--- src/rtl/id_ex_stage_pkg.sv ---
// Shared decode/execute definitions: control bundle layout, fixed register
// numbers and the ALU op codes the decoder and execute stage agree on.
package id_ex_stage_pkg;

  localparam int RA_REG   = 31;
  localparam int ZERO_REG = 0;

  localparam logic [2:0] ALU_ADD = 3'b001;
  localparam logic [2:0] ALU_SLT = 3'b010;

  typedef struct packed {
    logic       branch;
    logic       jump;
    logic       we_reg;
    logic       alu_src_imm;
    logic       we_dm;
    logic [2:0] alu_op;
    logic       wr_ra_jal;
    logic       wr_ra_instr;
    logic       jal_wd_sel;
    logic       dm_load_op;
    logic       r_type;
  } ctrl_t;

endpackage

--- src/rtl/id_ex_stage_hazard_detect.sv ---
// Load-use hazard detection: the decode-slot instruction reads a register
// that the load currently in EX has not yet produced.
module id_ex_stage_hazard_detect
  import id_ex_stage_pkg::*;
#(
  parameter int RW = 5
) (
  input  logic          valid_d,
  input  logic          jump_d,
  input  logic          branch_d,
  input  logic          we_dm_d,
  input  logic          r_type_d,
  input  logic [RW-1:0] rs_d,
  input  logic [RW-1:0] rt_d,
  input  logic          valid_e,
  input  logic          dm_load_op_e,
  input  logic          we_reg_e,
  input  logic [RW-1:0] wa_e,
  output logic          load_use
);

  logic uses_rs;
  logic uses_rt;
  logic load_in_ex;

  // Stores read rt as write data and branches compare rs with rt.
  assign uses_rs = valid_d & ~jump_d;
  assign uses_rt = valid_d & (r_type_d | branch_d | we_dm_d);

  // A load targeting $0 produces nothing a consumer could wait for.
  assign load_in_ex = valid_e & dm_load_op_e & we_reg_e & (wa_e != RW'(ZERO_REG));

  assign load_use = load_in_ex & ((uses_rs & (rs_d == wa_e)) |
                                  (uses_rt & (rt_d == wa_e)));

endmodule

--- src/rtl/id_ex_stage.sv ---
// ID/EX pipeline register: captures the decoded instruction, resolves its
// destination, inserts bubbles on load-use/flush and counts load-use bubbles.
module id_ex_stage
  import id_ex_stage_pkg::*;
#(
  parameter int DW    = 32,
  parameter int RW    = 5,
  parameter int CNT_W = 16
) (
  input  logic             clk,
  input  logic             rst_n,
  input  logic             valid_d,
  input  logic             branch_d,
  input  logic             jump_d,
  input  logic             we_reg_d,
  input  logic             alu_src_imm_d,
  input  logic             we_dm_d,
  input  logic             wr_ra_jal_d,
  input  logic             wr_ra_instr_d,
  input  logic             jal_wd_sel_d,
  input  logic             dm_load_op_d,
  input  logic             r_type_d,
  input  logic [2:0]       alu_op_d,
  input  logic [DW-1:0]    pc_plus4_d,
  input  logic [DW-1:0]    rd1_d,
  input  logic [DW-1:0]    rd2_d,
  input  logic [DW-1:0]    imm_d,
  input  logic [RW-1:0]    rs_d,
  input  logic [RW-1:0]    rt_d,
  input  logic [RW-1:0]    rd_d,
  input  logic             flush_e,
  input  logic             hold_e,
  output logic             stall_fd,
  output logic             valid_e,
  output logic             branch_e,
  output logic             jump_e,
  output logic             we_reg_e,
  output logic             alu_src_imm_e,
  output logic             we_dm_e,
  output logic             wr_ra_jal_e,
  output logic             wr_ra_instr_e,
  output logic             jal_wd_sel_e,
  output logic             dm_load_op_e,
  output logic             r_type_e,
  output logic [2:0]       alu_op_e,
  output logic [DW-1:0]    pc_plus4_e,
  output logic [DW-1:0]    rd1_e,
  output logic [DW-1:0]    rd2_e,
  output logic [DW-1:0]    imm_e,
  output logic [RW-1:0]    rs_e,
  output logic [RW-1:0]    rt_e,
  output logic [RW-1:0]    wa_e,
  output logic [CNT_W-1:0] bubble_cnt
);

  ctrl_t         ctrl_d;
  ctrl_t         ctrl_q;
  logic [RW-1:0] wa_d;
  logic          load_use;
  logic          insert_bubble;

  // NOTE: every combinational output gets a default first so no path can infer a latch.
  always_comb begin
    ctrl_d             = '0;
    ctrl_d.branch      = branch_d;
    ctrl_d.jump        = jump_d;
    ctrl_d.we_reg      = we_reg_d & valid_d;
    ctrl_d.alu_src_imm = alu_src_imm_d;
    ctrl_d.we_dm       = we_dm_d & valid_d;
    ctrl_d.alu_op      = alu_op_d;
    ctrl_d.wr_ra_jal   = wr_ra_jal_d;
    ctrl_d.wr_ra_instr = wr_ra_instr_d;
    ctrl_d.jal_wd_sel  = jal_wd_sel_d;
    ctrl_d.dm_load_op  = dm_load_op_d;
    ctrl_d.r_type      = r_type_d;

    wa_d = rt_d;
    if (jump_d && wr_ra_jal_d) wa_d = RW'(RA_REG);
    else if (r_type_d)         wa_d = rd_d;
  end

  id_ex_stage_hazard_detect #(.RW(RW)) u_hazard (
    .valid_d      (valid_d),
    .jump_d       (jump_d),
    .branch_d     (branch_d),
    .we_dm_d      (we_dm_d),
    .r_type_d     (r_type_d),
    .rs_d         (rs_d),
    .rt_d         (rt_d),
    .valid_e      (valid_e),
    .dm_load_op_e (ctrl_q.dm_load_op),
    .we_reg_e     (ctrl_q.we_reg),
    .wa_e         (wa_e),
    .load_use     (load_use)
  );

  // A flush already empties the decode slot, so it must not also stall it.
  assign stall_fd      = (load_use & ~flush_e) | hold_e;
  assign insert_bubble = flush_e | (~hold_e & load_use);

  // NOTE: sequential state uses non-blocking assignments so all registers update together at the edge.
  always_ff @(posedge clk) begin
    if (!rst_n || insert_bubble) begin
      valid_e    <= 1'b0;
      ctrl_q     <= '0;
      pc_plus4_e <= '0;
      rd1_e      <= '0;
      rd2_e      <= '0;
      imm_e      <= '0;
      rs_e       <= '0;
      rt_e       <= '0;
      wa_e       <= '0;
    end else if (!hold_e) begin
      valid_e    <= valid_d;
      ctrl_q     <= ctrl_d;
      pc_plus4_e <= pc_plus4_d;
      rd1_e      <= rd1_d;
      rd2_e      <= rd2_d;
      imm_e      <= imm_d;
      rs_e       <= rs_d;
      rt_e       <= rt_d;
      wa_e       <= wa_d;
    end
  end

  // Only load-use bubbles are counted; flush bubbles belong to branch resolution.
  always_ff @(posedge clk) begin
    if (!rst_n) begin
      bubble_cnt <= '0;
    end else if (!flush_e && !hold_e && load_use && (bubble_cnt != '1)) begin
      bubble_cnt <= bubble_cnt + CNT_W'(1);
    end
  end

  assign branch_e      = ctrl_q.branch;
  assign jump_e        = ctrl_q.jump;
  assign we_reg_e      = ctrl_q.we_reg;
  assign alu_src_imm_e = ctrl_q.alu_src_imm;
  assign we_dm_e       = ctrl_q.we_dm;
  assign wr_ra_jal_e   = ctrl_q.wr_ra_jal;
  assign wr_ra_instr_e = ctrl_q.wr_ra_instr;
  assign jal_wd_sel_e  = ctrl_q.jal_wd_sel;
  assign dm_load_op_e  = ctrl_q.dm_load_op;
  assign r_type_e      = ctrl_q.r_type;
  assign alu_op_e      = ctrl_q.alu_op;

endmodule

--- config.mk ---
export PLATFORM = asap7
export DESIGN_NAME = id_ex_stage
export DESIGN_NICKNAME = d
export VERILOG_FILES = /design/src/rtl/id_ex_stage_pkg.sv /design/src/rtl/id_ex_stage_hazard_detect.sv /design/src/rtl/id_ex_stage.sv
export SDC_FILE = /design/constraint.sdc
export NUM_CORES = 1
export LEC_CHECK = 0
export CAP_MARGIN = 20
export CORE_ASPECT_RATIO = 0.6
export CORE_MARGIN = 1.2
export CORE_UTILIZATION = 65
export CORNER = BC
export DETAILED_ROUTE_END_ITERATION = 12
export DONT_BUFFER_PORTS = 1
export PLACE_DENSITY = 0.84
export SLEW_MARGIN = 20
export SYNTH_ARGS = -nofsm -noshare
export SYNTH_HDL_FRONTEND = slang
export SYNTH_SLANG_ARGS = --single-unit
--- constraint.sdc ---
# times in ps, capacitances in fF
create_clock -name clk -period 619 [get_ports clk]
set_input_delay 30.95 -clock clk [delete_from_list [all_inputs] [get_ports clk]]
set_output_delay 30.95 -clock clk [all_outputs]
set_load 3 [all_outputs]
# --- Word-level counts from Yosys, hierarchy flattened ---
# Index checks and enable logic that the tools add are counted.
# W data, S select, Z words.
op_classes:
  reduce_logical: 9
  bitwise: 20
  n_addsub: 1
  mux: 2
  eq_ne: 3
ops:
  columns: ["operator", "count"]
  rows:
  - ["$add A16 B1 Y16 const B", 1]
  - ["$ne A16 B16 Y1 const B", 1]
  - ["$and A1 B1 Y1", 12]
  - ["$eq A5 B5 Y1", 2]
  - ["$mux W5", 2]
  - ["$or A1 B1 Y1", 5]
  - ["$reduce_bool A5 Y1", 1]
  - ["$logic_and A1 B1 Y1", 4]
  - ["$logic_not A1 Y1", 3]
  - ["$not A1 Y1", 3]
  - ["$logic_or A1 B1 Y1", 1]
word_totals:
  elab_cells: 55
  inputBits: 161
  out_inout_bits: 174
  register_bits: 173

# --- Longest topological paths before layout ---
# Gate-level depths: netlist of run 1.
depth:
  depth_word: 9
  mapped_depth: 8
  mapped_depth_nobuf: 6

# --- Hierarchy ---
# Synthesis of run 1 repeated with hierarchy kept, for this count alone.
unflattened:
  hier_cells: 820
  hier_area_um2: 105.749
modules_own_cells:
  columns: ["module", "area_per_inst_um2", "cells_each", "seq_area_each_um2", "n_inst"]
  rows:
  - ["id_ex_stage", 103.285, 801, 50.447, 1]
  - ["id_ex_stage_hazard_detect", 2.464, 19, 0.000, 1]

# --- Worst setup path before layout of run 1 ---
# No wires, ideal clock.
synth_path:
  path_type: "flip-flop to flip-flop"
  from: "register wa_e[2]"
  to: "register ctrl_q (netlist bit alu_op_e[0])"
  stages_incl_launch_ff: 9
  slack_ps: 401.7
  t_arrival_ps: 207.2
  period_less_slack_ps: 217.3
  cell_sequence: "DFFHQNx1 -> XOR2x2 -> AND4x1 -> AOI22x1 -> OR3x1 -> AND3x2 -> BUFx6f -> BUFx6f -> OA211x2"
synth_between:
  elab_chain_len: 7
  word_cells_on_any_way: 11
  classes_between: "eq/ne (2); bitwise (7); reduce/logical (2)"
synth_rtl:
  columns: ["element", "line", "source"]
  rows:
  - ["start: declaration", "id_ex_stage.sv:52", "output logic [RW-1:0] wa_e,"]
  - ["start signal: assignment", "id_ex_stage.sv:122", "wa_e <= wa_d;"]
  - ["$eq A5 B5 Y1, on equally long branches", "id_ex_stage_hazard_detect.sv:33, id_ex_stage_hazard_detect.sv:34", null]
  - ["$and A1 B1 Y1, on equally long branches", "id_ex_stage_hazard_detect.sv:33, id_ex_stage_hazard_detect.sv:34", null]
  - ["$or A1 B1 Y1", "id_ex_stage_hazard_detect.sv:33", "assign load_use = load_in_ex & ((uses_rs & (rs_d == wa_e)) |"]
  - ["$and A1 B1 Y1 (*)", "id_ex_stage_hazard_detect.sv:33", null]
  - ["$and A1 B1 Y1 (*)", "id_ex_stage.sv:99", "assign insert_bubble = flush_e | (~hold_e & load_use);"]
  - ["$or A1 B1 Y1 (*)", "id_ex_stage.sv:99", null]
  - ["$logic_or A1 B1 Y1 (*)", "id_ex_stage.sv:103", "if (!rst_n || insert_bubble) begin"]
  - ["end signal: assignment", "id_ex_stage.sv:115", "ctrl_q <= ctrl_d;"]
  - ["end: declaration", "id_ex_stage.sv:57", "ctrl_t ctrl_q;"]
# Every way passes the cells marked *; elsewhere a longest branch is shown, timed or not.
# A chain may end at the register's enable or synchronous reset.

# --- Final worst setup path of run 1 ---
layout_path:
  from: "input port hold_e"
  to: "register rd2_e[1]"
layout_between:
  elab_chain_len: 4
layout_rtl:
  columns: ["element", "line", "source"]
  rows:
  - ["start: declaration", "id_ex_stage.sv:32", "input logic hold_e,"]
  - ["$not A1 Y1", "id_ex_stage.sv:99", null]
  - ["$and A1 B1 Y1", "id_ex_stage.sv:99", null]
  - ["$or A1 B1 Y1", "id_ex_stage.sv:99", null]
  - ["$logic_or A1 B1 Y1", "id_ex_stage.sv:103", null]
  - ["end signal: assignment", "id_ex_stage.sv:118", "rd2_e <= rd2_d;"]
  - ["end: declaration", "id_ex_stage.sv:48", "output logic [DW-1:0] rd2_e,"]
# Parallel ways exist; a longest one is shown, timed or not.

==> results of run 1 <==
[routing by layer]
metal  up-vias  share of wire [%]  track usage, %
M2        3916                 30           26.10
M1        2867                  -               -
M5           2                9.0           6.403
M3         836                 43           24.31
M6           2                  0               0
M7           -                  0               0
M4         246                 18           8.398
[state kept, by name, indices dropped and copies added (netlist names), 3 cells and up]
signal / cells
imm_e: 32
pc_plus4_e: 32
rd1_e: 32
rd2_e: 32
bubble_cnt: 16
rs_e: 5
rt_e: 5
wa_e: 5
alu_op_e: 3
[area by class of cell]
class                   count  area [um2]  share of cell area, %
flip-flops and latches    173       50.45                  41.62
multi-input cells         404       42.24                  34.85
repair buffers            160       11.69                  9.648
inverters                 180       7.888                  6.508
clock buffers              24       5.336                  4.403
well taps                  70       2.041                  1.684
clock inverters             8       1.560                  1.287
[synthesized netlist by cell type]
library cell / instances / share of area (%)
OA21x2: 1 / 0.097
AND4x1: 2 / 0.19
AND5x1: 2 / 0.22
BUFx2: 38 / 2.6
XNOR2x2: 2 / 0.30
NAND2x1: 3 / 0.25
AOI22x1: 1 / 0.14
INVx1: 180 / 7.5
AOI21x1: 1 / 0.11
AND3x2: 1 / 0.097
AO221x1: 5 / 0.69
BUFx6f: 11 / 1.5
AOI211x1: 1 / 0.17
BUFx3: 1 / 0.083
AND2x2: 11 / 0.91
OR5x1: 2 / 0.22
OR4x1: 6 / 0.58
OAI21x1: 8 / 0.88
OR3x1: 9 / 0.75
XOR2x2: 9 / 1.4
AO22x1: 2 / 0.25
OR2x2: 162 / 13
AO31x2: 2 / 0.44
AO21x1: 2 / 0.17
NOR2x1: 5 / 0.41
OA211x2: 163 / 18
AND3x1: 4 / 0.33
DFFHQNx1: 173 / 48
BUFx4f: 4 / 0.44
[logic make-up after synthesis]
| group | after synthesis |
|---|---|
| buffers and inverters | 234 |
| flip-flops | 173 |
| AND/OR/NAND/NOR | 207 |
| AO/OA/AOI/OAI | 186 |
| XOR/XNOR | 11 |
[cell usage in the layout (no fill, tap or decap), types with 3 or more instances in the layout]
| cell type | instances |
|---|---|
| OA211x2 | 163 |
| NAND2x1 | 3 |
| AND2x2 | 11 |
| INVx1 | 179 |
| AND3x1 | 4 |
| BUFx10 | 16 |
| OAI21x1 | 8 |
| BUFx24 | 4 |
| OR2x2 | 162 |
| DFFHQNx1 | 173 |
| NOR2x1 | 5 |
| INVx5 | 3 |
| XOR2x2 | 9 |
| BUFx2 | 161 |
| OR3x1 | 9 |
| AO221x1 | 5 |
| OR4x1 | 6 |
[final timing paths]
path	end	cells past startpoint	startpoint	slack [ps]
worst max-delay path	rd2_e[1]	3	hold_e	175
worst min-delay path	valid_e	2	hold_e	-6
worst min register to register	bubble_cnt[15]	1	bubble_cnt[15]	39
worst max register to register	rd2_e[3]	7	wa_e[2]	240
[power by group through the flow]
stage	Combinational [mW]	Sequential, mW	Clock, mW
CTS	0.113	0.445	0.436
detailed placement	0.0891	0.458	0
global route	0.118	0.445	0.449
global placement	0.0878	0.458	0
floorplan	0.0937	0.458	0
finish	0.118	0.445	0.435
[through the flow]
step | area [um2] | std cells | power (mW)
final | 121.2 | 1019 | 0.9982
after global routing | 121.2 | 1019 | 1.012
after CTS | 121.2 | 1019 | 0.9942
after detailed placement | 102.8 | 829 | 0.5476
after global placement | 102.8 | 829 | 0.5462
after floorplan | 105.5 | 811 | 0.5517
==> key figures, run 1 <==
Critical path
  – Buf/Inv on CP: 2
  – Crit-path leading delay family: buffers and inverters
  – Startpoint types: primary input
  – Worst-path fanout max: 160
  – Worst EP arrival: slightly below 500 ps
  – CP cell instances: INVx2 -> BUFx3 -> OA211x2
  – Slowest stage cell, crit path: INVx2
  – CP Class: in2reg
  – Critical Path Sink Type: flop
  – Critical path required time: approximately 670 ps
  – Max incr delay on CP: 198 ps

Finish
  – Final core occ: roughly 78%
  – Fin nets: 1097
  – Ant. Diodes: 0
  – Layout cell share with drive strength beyond 1: 57.32%
  – Area Growth Syn to Fin: 14.90%
  – Fillers: 604

Drt
  – Wire per inst: 2.561 um
  – ANT nets after route: 0
  – M2 wire length: 792 um
  – Final wirelength: 2610 um
  – M4 Wirelength: 473 um
  – WL M3: around 1100 um
  – DR vias: 7869
  – 1st-iter DRT viols: 363
  – Pre-Repair DR Iteration Count: 4
  – Vias per cell: 7.722
  – DRC errors left: 0

Floorplanning
  – Die height: 12.27 um
  – Initial Util: 68.22%
  – Io pins: around 340
  – Rows: 35
  – Core ar.: 154.6 um2
  – Die Span X: 18.85 um
  – Die area: roughly 230 um2

Synth
  – Synth Warn #: 1
  – Syn nets: 972
  – Adder-cell area share of the yosys netlist: 0%
  – Flops & latches, synth: approximately 170
  – Post-synth cell types: 29
  – Largest family of logic cells by synthesized area: compound AO/OA/AOI/OAI gates
  – Synthesized cell area: 105.5 um2
  – Syn_area_per_cell: 0.1301 um2
  – Compound-Gate Fraction of Synth Area: 20.97%
  – Xor-xnor portion of the synthesized cell area: about 1.7%
  – Post-Synthesis Cells: 811
  – Share of the yosys chip area belonging to registers: 47.82%
  – Simple-gate share of the synthesized area: 17.40%

STA
  – Count of final max-slew check failures: 77
  – Skew final: 4.949 ps
  – Final min period: approximately 440 ps
  – Final hold slack: -5.900 ps
  – Setup ws final: 174.8 ps
  – Final hold viol count: 1
  – Actual transition at the worst max-transition pin: about 430 ps
  – Rel. slew slack: -32.91%
  – RSZ-0062 raised after global routing: no
  – Fmax: 2251 MHz
  – Final setup viols: 0
  – Final Cycle Share: 71.76%
  – Fin Setup TNS: 0 ps

Place
  – GPL Wtd Cong: slightly below 0.6
  – Pre-CTS setup slack: between 200 and 300 ps
  – Detailed Place HPWL: 1748 um
  – Port Buffers: 0

Clock tree
  – Worst-path clk slew: between 10 and 15 ps
  – H-tree depth: 4
  – CTS tree: done
  – Hold_buf cts: around 160
  – CTS Sinks: about 170
  – Setup Buffers After CTS: 0
  – Root buffer cell: BUFx4
  – Post_cts resized: 0
  – Worst skew pair latency: 63 ps
  – Max Root-Sink Buffers: 2
  – CTS Buf Count: 17

Min path
  – Hold crit path type: in2reg

Pwr
  – Clock power share: 43.6%
  – Reg power frac: between 40% and 50%
  – Comb power frac: 11.8%
  – Switching Fraction: 23.87%
  – Worst vdd ir: between 4 and 5 mV
  – Power per cell area: 8235 mW/mm2
  – Internal power: 0.7598 mW
  – P_leak: 82.49 nW
  – Sw Pwr: 0.2382 mW

GRT
  – GR Overflow Total: 0
  – Largest net degree at the start of global routing: 161
  – Total global-route track usage: 13.17%
  – Vias in the first global route: 7403
  – First-pass GRT wire length: 3918 um

Status
  – Failing checks: negative hold slack, max-slew violations
  – Status: finished, violations left

Flow run
  – Max cap viols: 0
(Power assumes the default switching activity.)
==> run 2: changes to the inputs <==
Settings changed: ABC_AREA set to 1, CORE_UTILIZATION 65 to 63, PLACE_DENSITY 0.84 to 0.81.
Clock period 619 ps to 420 ps, I/O delays scaled along.
==> run 2 against run 1 <==
Compared with the run above:
- the flow finishes with violations (negative hold slack)
- routed wire length is 46% higher
- non-clock buffer count is 334 higher
- power is 64% higher
- first-iteration DRC count is 46% lower
- sequential share of layout area is 11 points lower
- sequential power is 50% higher
- setup slack worse by 61 ps
- clock skew is 0.80 ps higher
- utilization is 5.9 points higher
- largest power group unchanged
==> key figures, run 2 <==
Place
  – Port Buffers: 0 (unchanged)
  – GPL Wtd Cong: 0.5573 (-6.6%)
  – Detailed Place HPWL: 1890 um (+8.1%)
  – Placed cell count: 1043 (+26%)
  – Pre-CTS setup slack: 133.9 ps (-147.3 ps)

STA
  – Final hold slack: -20.63 ps (-14.73 ps)
  – Final min period: 306.1 ps
  – Actual transition at the worst max-transition pin: 298.2 ps (-127.1 ps)
  – Setup ws final: 113.9 ps (-60.90 ps)
  – Final hold viol count: 10 (+9)
  – Final Cycle Share: 72.88%
  – Rel. slew slack: 6.806% (+40 points)
  – RSZ-0062 raised after global routing: no
  – Final setup viols: 0 (unchanged)
  – Fin Setup TNS: 0 ps (unchanged)
  – Count of final max-slew check failures: 0 (-100%)
  – Skew final: 5.750 ps (+0.8018 ps)
  – Fmax: 3267 MHz

Synth
  – Yosys top cell area share: 39.18% (-8.6 points)
  – Adder-cell area share of the yosys netlist: 0% (unchanged)
  – Post-synth ARST share: 0% (unchanged)
  – Most common cell in the netlist: NOR2x1
  – Post-synth cell types: 28 (-3.4%)
  – Xor-xnor portion of the synthesized cell area: 2.129% (+0.46 points)
  – Syn_area_per_cell: 0.1280 um2 (-1.6%)
  – Largest family of logic cells by synthesized area: simple AND/OR/NAND/NOR gates
  – Synth Warn #: 1 (unchanged)
  – Flops & latches, synth: 173 (unchanged)
  – Simple-gate share of the synthesized area: 32.04% (+15 points)
  – Synth area leader: DFFHQNx1
  – Syn nets: 1167 (+20%)
  – Synth top area cells: DFFHQNx1 39%, NOR2x2 15%, NOR2x1 13%, AO21x1 11%, INVx1 6.0%
  – Post-Synthesis Cells: 1006 (+24%)
  – Synthesized cell area: 128.7 um2 (+22%)
  – Share of the yosys chip area belonging to registers: 39.18% (-8.6 points)
  – Primary FF master, synth: DFFHQNx1
  – Commonest cells post-synth: 192 x NOR2x1, 178 x INVx1, 173 x DFFHQNx1, 155 x AO21x1, 132 x NOR2x2
  – Compound-Gate Fraction of Synth Area: 15.05% (-5.9 points)

Finish
  – Fin nets: 1623 (+48%)
  – Area Growth Syn to Fin: 29.76%
  – Fillers: 614 (+1.7%)
  – Layout Cells excl Fill: 1552 (+52%)
  – Commonest non-fill, non-tap cell in the layout: BUFx2
  – Ant. Diodes: 0 (unchanged)
  – Layout cell share with drive strength beyond 1: 46.94% (-10 points)
  – Final core occ: 84.25% (+5.9 points)
  – Most frequent cells in the layout: 482 x BUFx2, 192 x NOR2x1, 178 x INVx1

Clock tree
  – Root buffer cell: BUFx4
  – Worst-path clk slew: 14 ps (about the same)
  – Post_cts resized: 0 (unchanged)
  – CTS tree: done
  – Worst skew pair latency: 65 ps (about the same)
  – CTS Buf Count: 17 (unchanged)
  – CTS Sinks: 173 (unchanged)
  – Max Root-Sink Buffers: 2 (unchanged)
  – H-tree depth: 4 (unchanged)

Pwr
  – P_leak: 95.39 nW (+16%)
  – Power per cell area: 9824 mW/mm2 (+19%)
  – Internal power: 1.208 mW (+59%)
  – Sw Pwr: 0.4331 mW (+82%)
  – Comb power frac: 21.1% (+9.3 points)
  – Clock power share: 38.3% (-5.3 points)
  – Reg power frac: 40.6% (-4.0 points)
  – Switching Fraction: 26.39% (+2.5 points)
  – Worst vdd ir: 5.097 mV (+2.7%)

Critical path
  – CP Class: reg2reg
  – Startpoint types: flop
  – Critical path required time: 477 ps (-192 ps)
  – Worst EP arrival: 363 ps (-131 ps)
  – Critical Path Sink Type: flop
  – Worst-path fanout max: 16 (-90%)

Drt
  – DR vias: 10537 (+34%)
  – M4 Wirelength: 621 um (+31%)
  – DRC errors left: 0 (unchanged)
  – ANT nets after route: 0 (unchanged)
  – M2 wire length: 1083 um (+37%)
  – Vias per cell: 6.789 (-12%)
  – Pre-Repair DR Iteration Count: 4 (unchanged)
  – Wire per inst: 2.450 um (-4.4%)
  – 1st-iter DRT viols: 197 (-46%)
  – Final wirelength: 3802 um (+46%)
  – WL M3: 1850 um (+67%)

GRT
  – Largest net degree at the start of global routing: 305 (+89%)
  – First-pass GRT wire length: 4368 um (+11%)
  – GR Overflow Total: 0 (unchanged)
  – Total global-route track usage: 12.30% (-0.87 points)
  – Vias in the first global route: 8167 (+10%)

Floorplanning
  – Initial Util: 64.93% (-3.3 points)
  – Die Span X: 20.85 um (+11%)
  – Die area: 280.9 um2 (+22%)
  – Core ar.: 198.3 um2 (+28%)
  – Io pins: 335 (unchanged)
  – Rows: 40 (+14%)
  – Die height: 13.47 um (+9.8%)

Status
  – Failing checks: negative hold slack
  – Status: finished, violations left

Min path
  – Hold crit path type: in2reg

Flow run
  – Max cap viols: 0 (unchanged)
run 2: cell types whose count changed in the layout (fill, tap and decap cells not counted), moves of 132 or more:
cell,change
BUFx2,+321
OR2x2,-162
OA211x2,-158
AO21x1,+153
NOR2x2,+132
NOR2x1,+187
run 2: timing repair:
action,CTS,global route
hold buffers,217,261
hold endpoints to repair,172,131
setup buffers,0,0
run 2: final timing paths:
path	from	end	slack, ps	cells after the start
max	bubble_cnt[0]	bubble_cnt[6]	114	8
min	valid_d	valid_e	-21	3
min reg2reg	bubble_cnt[15]	bubble_cnt[15]	40	1
max reg2reg	bubble_cnt[0]	bubble_cnt[6]	114	8
run 2: layout make-up:
class	instances	area [um2]	area share (%)
clock inverter	1	0.07290	0.04364
multi-input combinational	595	63.36	37.93
timing repair buffer	494	37.00	22.15
sequential	173	50.45	30.20
clock buffer	28	5.876	3.517
inverter	181	7.961	4.765
tap	80	2.333	1.396
run 2: metrics by stage:
| stage | instance area, um2 | power, mW | hold slack, ps |
|---|---|---|---|
| final | 167.1 | 1.641 | -20.63 |
| after CTS | 147.3 | 1.531 | -29.99 |
| after detailed placement | 125.5 | 0.8735 | 24.80 |
| after global routing | 167.1 | 1.665 | -24.33 |
| after floorplan | 128.7 | 0.8929 | 23.92 |
| after global placement | 125.5 | 0.8718 | 24.83 |
run 2: critical path: stages, from the launching register on:
cell      delay, ps
DFFHQNx1         52
NOR2x2           16
NAND2x2          16
NOR3x2           15
NAND3x1          15
OAI21x1          68
NOR2x2           67
NAND2x1          26
AOI21x1          10
run 2: power groups by stage:
stage / clock network, mW / logic, mW / registers, mW
global placement: 0 / 0.190 / 0.682
finish: 0.629 / 0.346 / 0.666
floorplan: 0 / 0.212 / 0.680
global route: 0.644 / 0.354 / 0.666
detailed placement: 0 / 0.191 / 0.683
CTS: 0.623 / 0.243 / 0.664
run 2: cell families (layout without fill, tap and decap cells):
group	count (synthesis)	after routing
simple gates	373	373
buf+inv	238	704
compound gates	205	205
flops	173	173
xor+xnor	17	17
run 2: layer usage:
metal  track usage, %  share of wire, %  vias to the layer above
M1                  -                 -                     3921
M2              25.72                28                     5325
M3              22.35                49                     1059
M4              7.044                16                      230
M5              5.934               6.5                        2
M6                  0                 0                        0
M7                  0                 0                        -
==> run 3: changes to the inputs <==
Clock period 420 ps to 300 ps, I/O delays scaled along.
==> run 3 against run 2 <==
Compared with the run above:
- the flow finishes with violations (negative hold slack, max-slew violations, negative setup slack)
- clock power up 28%
- utilization fell by 0.29 points
- cell count did not move
- global-route usage up 0.15 points
- critical path type is now in2reg
- routed wire length fell by 2.3%
- sequential power up 40%
- setup slack got worse by 180 ps
- design area decreased by 0.35%
- via count shrank 0.85%
- flip-flop and latch count unchanged
- largest cell class unchanged
- register-to-register slack got worse by 90 ps
- non-clock buffer count unchanged
==> key figures, run 3 (same netlist as run 2, synthesis figures left out) <==
STA
  – Count of final max-slew check failures: 170 (+170)
  – Rel. slew slack: -77.51% (-84 points)
  – Fin Setup TNS: -2621 ps (-2621 ps)
  – Final min period: 370.6 ps
  – Final Cycle Share: 123.5%
  – Actual transition at the worst max-transition pin: 568.0 ps (+269.8 ps)
  – Fmax: 2698 MHz
  – Final hold viol count: 64 (+54)
  – Final hold slack: -34.21 ps (-13.58 ps)
  – RSZ-0062 raised after global routing: no
  – Final setup viols: 66 (+66)
  – Setup ws final: -70.61 ps (-184.5 ps)
  – Skew final: 3.607 ps (-2.144 ps)

Place
  – Port Buffers: 0 (unchanged)
  – Detailed Place HPWL: 1863 um (-1.4%)
  – Placed cell count: 1044 (+0.096%)
  – GPL Wtd Cong: 0.5580 (+0.13%)
  – Pre-CTS setup slack: 45.29 ps (-88.61 ps)

Critical path
  – CP Class: in2reg
  – Critical path required time: 352 ps (-124 ps)
  – RR Startpoint: wa_e[1]
  – Worst-path fanout max: 200 (+184)
  – Crit path from: hold_e
  – Worst path most repeated cell: BUFx2
  – Max incr delay on CP: 49 ps (-19 ps)
  – Startpoint types: primary input
  – Crit-path leading delay family: buffers and inverters
  – Buf/Inv on CP: 4 (+4)
  – Worst EP arrival: 423 ps (+60 ps)
  – Slowest stage cell, crit path: NOR2x1
  – CP cell instances: BUFx24 -> NOR2x1 -> BUFx2 -> AO21x1 -> BUFx2 -> NOR2x2 -> BUFx2
  – Critical Path Sink Type: flop

Clock tree
  – Post_cts resized: 0 (unchanged)
  – Max Root-Sink Buffers: 2 (unchanged)
  – CTS Sinks: 173 (unchanged)
  – CTS Buf Count: 17 (unchanged)
  – Setup Buffers After CTS: 0 (unchanged)
  – Hold_buf cts: 218 (+0.46%)
  – Worst-path clk slew: 14 ps (about the same)
  – Root buffer cell: BUFx4
  – H-tree depth: 4 (unchanged)
  – Worst skew pair latency: 63 ps (-2 ps)
  – CTS tree: done

Drt
  – DR vias: 10447 (-0.85%)
  – Wire per inst: 2.394 um (-2.3%)
  – Final wirelength: 3715 um (-2.3%)
  – ANT nets after route: 0 (unchanged)
  – Pre-Repair DR Iteration Count: 4 (unchanged)
  – Vias per cell: 6.731 (-0.85%)
  – 1st-iter DRT viols: 230 (+17%)
  – DRC errors left: 0 (unchanged)

GRT
  – GR Overflow Total: 0 (unchanged)
  – Vias in the first global route: 8339 (+2.1%)
  – Largest net degree at the start of global routing: 305 (unchanged)
  – First-pass GRT wire length: 4424 um (+1.3%)
  – Total global-route track usage: 12.46% (+0.15 points)

Pwr
  – P_leak: 95.86 nW (+0.49%)
  – Worst vdd ir: 6.802 mV (+33%)
  – Power per cell area: 13310 mW/mm2 (+35%)

Finish
  – Fin nets: 1623 (unchanged)
  – Commonest non-fill, non-tap cell in the layout: BUFx2
  – Layout Cells excl Fill: 1552 (unchanged)
  – Layout cell share with drive strength beyond 1: 46.94% (unchanged)
  – Most frequent cells in the layout: 480 x BUFx2, 192 x NOR2x1, 178 x INVx1
  – Ant. Diodes: 0 (unchanged)
  – Final core occ: 83.96% (-0.29 points)
  – Area Growth Syn to Fin: 29.31%

Floorplanning
  – Die height: 13.47 um (unchanged)
  – Core ar.: 198.3 um2 (unchanged)
  – Rows: 40 (unchanged)
  – Die Span X: 20.85 um (unchanged)
  – Initial Util: 64.93% (unchanged)
  – Die area: 280.9 um2 (unchanged)
  – Io pins: 335 (unchanged)

Flow run
  – Max cap viols: 0 (unchanged)

Min path
  – Hold crit path type: in2reg
  – HP Start: rt_d[0]

Status
  – Failing checks: negative hold slack, max-slew violations, negative setup slack
  – Status: finished, violations left
## run 3: stage by stage
stage | cell area, um2 | power [mW]
2_1_floorplan | 128.7 | 1.250
3_3_place_gp | 125.9 | 1.224
3_5_place_dp | 125.9 | 1.225
4_1_cts | 147.1 | 2.066
5_1_grt | 166.5 | 2.241
6_report | 166.5 | 2.216
## run 3: routing by layer
layer  GRT usage (%)  routed length (um)  up-vias
M1                 -                   -     3921
M2             25.72                1070     5346
M3             23.74                1812      944
M4             6.893                 584      230
M5             5.107                 240        6
M6                 0                   6        0
M7                 0                   0        -
## run 3: final timing paths
check,endpoint,slack [ps],depth (start not counted)
setup / recovery,rd1_e[7],-71,7
hold / removal,rt_e[0],-34,3
setup reg to reg,pc_plus4_e[15],23,9
hold reg to reg,bubble_cnt[15],41,1
## run 3: report_power, final
group,total (mW),switching [mW],internal [mW]
logic,0.477,0.238,0.239
registers,0.932,0.0237,0.909
clock network,0.806,0.336,0.470
total,2.22,0.598,1.62
## run 3: area by class of cell
cell class	instances	area, um2
clock buffer	26	5.088
clock inverter	3	0.2187
fill	627	31.81
inverter	181	7.961
multi-input combinational	595	63.36
sequential	173	50.45
tap	80	2.333
timing repair buffer	494	37.06
## run 3: tightest hold or removal path, cell delays in order
cell and delay (ps):
NOR2x1 4, AO21x1 13, NOR2x2 8
